===== config.mk =====
export PLATFORM = asap7
export DESIGN_NAME = paralelo_serial
export DESIGN_NICKNAME = d
export VERILOG_FILES = /design/src/rtl/paralelo_serial_pkg.sv /design/src/rtl/paralelo_serial.sv
export SDC_FILE = /design/constraint.sdc
export NUM_CORES = 1
export LEC_CHECK = 0
export BUFFER_PORTS_ARGS = -buffer_cell BUFx2_ASAP7_75t_R
export CORE_MARGIN = 1
export CORE_UTILIZATION = 59
export CORNER = BC
export CTS_CLUSTER_SIZE = 25
export DETAILED_ROUTE_END_ITERATION = 8
export PLACE_DENSITY = 0.92
export SLEW_MARGIN = 20
export SYNTH_ARGS = -nofsm -noshare
export SYNTH_HDL_FRONTEND = slang
export SYNTH_SLANG_ARGS = --single-unit

===== constraint.sdc =====
# times in ps, capacitances in fF
create_clock -name clk_32f -period 500 [get_ports clk_32f]
set_input_delay 100 -clock clk_32f [delete_from_list [all_inputs] [get_ports clk_32f]]
set_output_delay 100 -clock clk_32f [all_outputs]
set_load 1 [all_outputs]

===== src/rtl/paralelo_serial_pkg.sv =====
`default_nettype none
// ============================================================================
// Module      : paralelo_serial_pkg
// Description : Shared PHY definitions for the serializer/deserializer pair:
//               comma symbol, byte width, activation comma count and the
//               transmitter state encoding.
// Revision    : 1.0 - initial release
// ============================================================================
package paralelo_serial_pkg;

    // Comma (COM) symbol. The receiver uses the same value for alignment.
    localparam logic [7:0] COM_SYM            = 8'hBC;
    localparam int         BYTE_W             = 8;
    // Must match the number of commas the receiver waits for before activating.
    localparam int         DEFAULT_MIN_COMMAS = 4;

    typedef enum logic [0:0] {
        ST_INIT   = 1'b0,
        ST_ACTIVE = 1'b1
    } ps_state_t;

endpackage : paralelo_serial_pkg
`default_nettype wire


===== src/rtl/paralelo_serial.sv =====
`default_nettype none
// ============================================================================
// Module      : paralelo_serial
// Description : Transmit-side byte serializer. Takes bytes through a
//               valid/ready handshake and shifts them out MSB-first, one bit
//               per clk_32f. Sends IDLE_SYM whenever no byte is offered and a
//               startup train of MIN_COMMAS IDLE_SYM bytes after reset.
// Revision    : 1.0 - initial release
// ----------------------------------------------------------------------------
// Ports
//   clk_32f    in   1  bit clock
//   reset_L    in   1  asynchronous active-low reset
//   data_in    in   8  byte to send (bit 7 first)
//   valid_in   in   1  data_in holds a byte to send
//   ready_out  out  1  byte taken at this edge when valid_in is high
//   data_out   out  1  registered serial bit stream
//   active_out out  1  startup comma train complete
// ============================================================================
module paralelo_serial
    import paralelo_serial_pkg::*;
#(
    parameter logic [7:0] IDLE_SYM   = COM_SYM,
    parameter int         MIN_COMMAS = DEFAULT_MIN_COMMAS   // legal 1..15
) (
    input  logic              clk_32f,
    input  logic              reset_L,
    input  logic [BYTE_W-1:0] data_in,
    input  logic              valid_in,
    output logic              ready_out,
    output logic              data_out,
    output logic              active_out
);

    localparam logic [3:0] c_MIN_COMMAS = 4'(MIN_COMMAS);
    // With a single required comma the reset byte alone satisfies the train.
    localparam ps_state_t  c_RST_STATE  = (MIN_COMMAS == 1) ? ST_ACTIVE : ST_INIT;

    ps_state_t         r_state;
    logic [2:0]        r_bit_cnt;
    logic [BYTE_W-1:0] r_byte;
    logic [3:0]        r_comma_cnt;
    logic              r_data_out;

    ps_state_t         w_state_nxt;
    logic [BYTE_W-1:0] w_byte_nxt;
    logic [3:0]        w_comma_nxt;
    logic [3:0]        w_comma_inc;
    logic [2:0]        w_bit_idx;
    logic              w_load;

    // MSB first: bit_cnt 0 selects bit 7.
    assign w_bit_idx   = 3'd7 - r_bit_cnt;
    // The LSB of the current byte leaves on the same edge the next byte loads,
    // so the stream has no gap between bytes.
    assign w_load      = (r_bit_cnt == 3'd7);
    assign w_comma_inc = r_comma_cnt + 4'd1;

    always_ff @(posedge clk_32f or negedge reset_L) begin
        if (!reset_L) begin
            r_state     <= c_RST_STATE;
            r_bit_cnt   <= 3'd0;
            r_byte      <= IDLE_SYM;
            r_comma_cnt <= 4'd1;        // the reset byte is comma #1
            r_data_out  <= 1'b0;
        end else begin
            r_state     <= w_state_nxt;
            r_bit_cnt   <= r_bit_cnt + 3'd1;
            r_byte      <= w_byte_nxt;
            r_comma_cnt <= w_comma_nxt;
            r_data_out  <= r_byte[w_bit_idx];
        end
    end

    always_comb begin
        w_state_nxt = r_state;
        w_byte_nxt  = r_byte;
        w_comma_nxt = r_comma_cnt;
        ready_out   = 1'b0;
        active_out  = 1'b0;

        case (r_state)
            ST_INIT: begin
                if (w_load) begin
                    w_byte_nxt  = IDLE_SYM;
                    w_comma_nxt = w_comma_inc;
                    if (w_comma_inc == c_MIN_COMMAS) begin
                        w_state_nxt = ST_ACTIVE;
                    end
                end
            end
            ST_ACTIVE: begin
                // Comma counter stays frozen; only reset leaves this state.
                active_out = 1'b1;
                ready_out  = w_load;
                if (w_load) begin
                    w_byte_nxt = valid_in ? data_in : IDLE_SYM;
                end
            end
            default: begin
                w_state_nxt = ST_INIT;
            end
        endcase
    end

    assign data_out = r_data_out;

endmodule : paralelo_serial
`default_nettype wire


Yosys cells after proc, flatten, opt, wreduce, memory -nomap -nowiden
Index checks and enable logic that the tools add are counted.

word-level totals
  input port bits = 11
  output and inout bits = 3
  register bits = 17

cells by class
  muxes and demuxes = 11
  bitwise logic cells = 1
  equality and inequality tests = 4
  reductions and logical operators = 2
  $lt $le $gt $ge = 1
  add/sub/neg operators = 3

operator list
  operator                                                     number
  2-to-1 mux 8 bit                                             3
  one-hot mux 8 bit (2 select lines)                           1
  2-to-1 mux 1 bit                                             6
  adder 4 x 1 -> 4 bit (second input constant)                 1
  == test 4 x 3 -> 1 bit (second input constant)               1
  less-than comparator 3 x 4 -> 1 bit (second input constant)  1
  AND reduction 2 bit                                          2
  adder 3 x 1 -> 3 bit (second input constant)                 1
  binary-select mux 1 bit (select 3 bit)                       1
  == test 3 bit (second input constant)                        1
  subtractor 3 bit (first input constant)                      1
  != test 2 x 1 -> 1 bit (second input constant)               1
  != test 2 bit (second input constant)                        1
  NOT 1 bit                                                    1

Logic depth before layout (Yosys ltp)
  depth in word-level cells = 5
  mapped depth = 5

Worst setup path before layout
No wires, ideal clock.

  kind = register to output
  start = reg r_bit_cnt[1]
  end = out ready_out
  cell stages (with the launch flop) = 4
  path slack = 292.5 ps
  required time = 400.0 ps
  arrival time = 107.5 ps
  cell sequence = DFFASRHQNx1 -> OR3x1 -> BUFx2 -> NOR2x1

between the ends
  longest elaborated chain between the ends = 2

RTL lines
  what                      line                   source
  start: declaration        paralelo_serial.sv:39  logic [2:0] r_bit_cnt;
  start signal: assignment  paralelo_serial.sv:67  r_bit_cnt <= r_bit_cnt + 3'd1;
  == test 3 bit             paralelo_serial.sv:55  assign w_load = (r_bit_cnt == 3'd7);
  2-to-1 mux 1 bit          paralelo_serial.sv:81  case (r_state)
  end: declaration          paralelo_serial.sv:29  output logic ready_out,

No other way between the ends.

Worst setup path after layout
  start = reg r_bit_cnt[0]
  end = out ready_out

Same word-level chain as after synthesis.

==> metrics.cfg <==
[placed_design]
dp.cells = 139
routabilityCongestion = 0.501
port_buffers = 13
placed_area_um2 = 14.2
place_hpwl_um = 143

[synthesis]
ys_warn_count = 1
syn_avg_cell_area_um2 = 0.146
ys_ff_latch = 17
synth_cell_types = 17
synth_area_um2 = 11.9
ys_seq_area_share_pct = 54.4
synth_top_area_cell = DFFASRHQNx1
synth_top_area_share_pct = 54.4
synth.area.top_cells = DFFASRHQNx1, OA21x2, OR3x1
synthCells = 81

[cts]
clk_latency_ps = 33
clock-sinks = 17
clockBufferDepth = 2
postCtsHoldBufs = 0
clockRootBuffer = BUFx2
cts_buffers = 3
tritoncts = done
cts_max_level = 1
cts_setup_buffers = 0
ctsResizeCount = 0
clkTransAtPathRegs_ps = 22

[run]
max-cap-violations = 0

[sta]
setup_viol_count_final = 0
tns_ps = 0
fmax_mhz = 3410
rsz0062_at_grt = false
fin_hold_ws_ps = 49.2
worstMarginPinSlew_ps = 76.9
slew_headroom_pct = 76.0
finalCritPeriodShare_pct = 58.6
min_period_ps = 293
skew_ps = 2.29
hold_viol = 0
slew_violations = 0

[final_layout]
most-common-layout-cells = DFFASRHQNx1, TIEHIx1, BUFx2, INVx1, OR3x1
insertedDiodeCount = 0
area_growth_pct = 23.7
layout.nets = 123
drive_gt1_share_pct = 32.4
design_area_um2 = 14.7
fillers = 86
layout.cells.non_filler = 143

[pwr]
total_power_uw = 85.7
seq_power_share_pct = 46.5
power_density_nw_per_um2 = 5840
clock_power_share_pct = 44.3
ir_worst_vdd_mv = 1.76
switching_power_uw = 21.4
total_leakage_power_nw = 6.93
p_int_uw = 64.4
share_comb_of_total_power_pct = 9.2
switching_share_pct = 24.9

[critical_path]
cp.arrival_ps = 193
worst_ep_required_time_ps = 400
startpoint_type = flip-flop
cp_max_fo = 13
cp_num_buf_inv = 1
path_cells = OR3x1 > NOR2x1 > BUFx2
critPathMaxStageDelay_ps = 75
cpLargestDelayFamily = flip-flops
timing.critical_path.slowest_stage_cell = DFFASRHQNx1
reg2reg_setup_slack_ps = 275
critPathKind = reg2out
endpoint_kind = output pin

[run_status]
outcome = completed

[route]
remaining_drc_errors = 0
ant_nets = 0
dr.first_iter.drc_count = 4
route.m4.wl_um = 23
wl_um = 185
first_pass_iters = 3
drt-m2-wl_um = 59
vias = 775
wl_m3_um = 94
vias_per_cell = 5.42
wl_per_cell_um = 1.29

[die]
core_area_um2 = 19.1
rows = 16
io_pins = 14
start_util_pct = 62.0
die_h_um = 6.48
fp.dieW_um = 6.48
dieArea_um2 = 42.0

[global_route]
grt_pass1_vias = 787
grt_max_degree = 18
overflow = 0
grt_pass1_wl_um = 328
grt_usage_pct = 6.29

[worst_hold_path]
hold_class = reg2reg

power groups by stage:
stage | Sequential, mW | Clock, mW | Combinational [mW]
6_report | 0.0399 | 0.0379 | 0.00788
5_1_grt | 0.0400 | 0.0404 | 0.00832
4_1_cts | 0.0399 | 0.0379 | 0.00784
3_5_place_dp | 0.0411 | 0 | 0.00780
3_3_place_gp | 0.0411 | 0 | 0.00766
2_1_floorplan | 0.0410 | 0 | 0.00444
worst paths after layout:
path / from / to / cells past startpoint
worst max-delay path: r_bit_cnt[0]$_DFF_PN0_ / ready_out / 3
worst min-delay path: r_byte[6]$_DFFE_PN0P_ / r_byte[6]$_DFFE_PN0P_ / 2
worst max register to register: r_bit_cnt[0]$_DFF_PN0_ / r_comma_cnt[3]$_DFFE_PN0P_ / 4
worst min register to register: r_byte[6]$_DFFE_PN0P_ / r_byte[6]$_DFFE_PN0P_ / 2
max in group asynchronous: reset_L / r_comma_cnt[0]$_DFFE_PN1P_ / 1
min in group asynchronous: reset_L / data_out$_DFF_PN0_ / 1
tightest hold or removal path, stage by stage, from the launching register on:
cell and delay [ps]:
DFFASRHQNx1 40, INVx1 8, AO21x1 15
cell families after synthesis:
logic type / after synthesis / synth area share (%)
AO/OA/AOI/OAI: 17 / 14.5
XOR/XNOR: 4 / 5.41
buffers and inverters: 18 / 7.50
flip-flops: 17 / 54.4
other: 1 / 0.369
AND/OR/NAND/NOR: 24 / 17.8
layout make-up:
cell class	instances	area (µm²)	area share, %
Sequential cell	17	6.44	43.9
Clock buffer	4	0.452	3.08
Tie cell	17	0.744	5.07
Timing Repair Buffer	13	0.948	6.46
Inverter	15	0.671	4.57
Tap cell	32	0.933	6.36
Multi-Input combinational cell	45	4.48	30.5
cell usage after synthesis:
cell type,count
AO21x1,5
AND4x1,1
TIEHIx1,1
INVx1,14
XOR2x2,4
NOR2x1,2
DFFASRHQNx1,17
AND2x2,2
INVx2,1
NAND2x1,5
OR2x2,1
BUFx2,3
OA21x2,8
OAI21x1,1
AND3x1,4
OA211x2,3
OR3x1,9
metrics by stage:
stage / utilization, % / setup slack, ps
3_3_place_gp: 74.3 / 251
5_1_grt: 76.7 / 201
6_report: 76.7 / 207
2_1_floorplan: - / 293
4_1_cts: 76.7 / 208
3_5_place_dp: 74.3 / 247
state kept, by name, indices dropped and copies added (netlist names):
signal / flops
data_out: 1
r_comma_cnt: 4
r_bit_cnt: 3
r_state: 1
r_byte: 8
routing by layer:
metal  GRT usage (%)  up-vias  share of wire [%]
M7                 0        -                  0
M6                 0        0                  0
M5              3.07        0                3.8
M3              12.9       55                 51
M4              2.80        8                 12
M1                 -      301                  -
M2              12.2      411                 32
(Power assumes the default switching activity.)
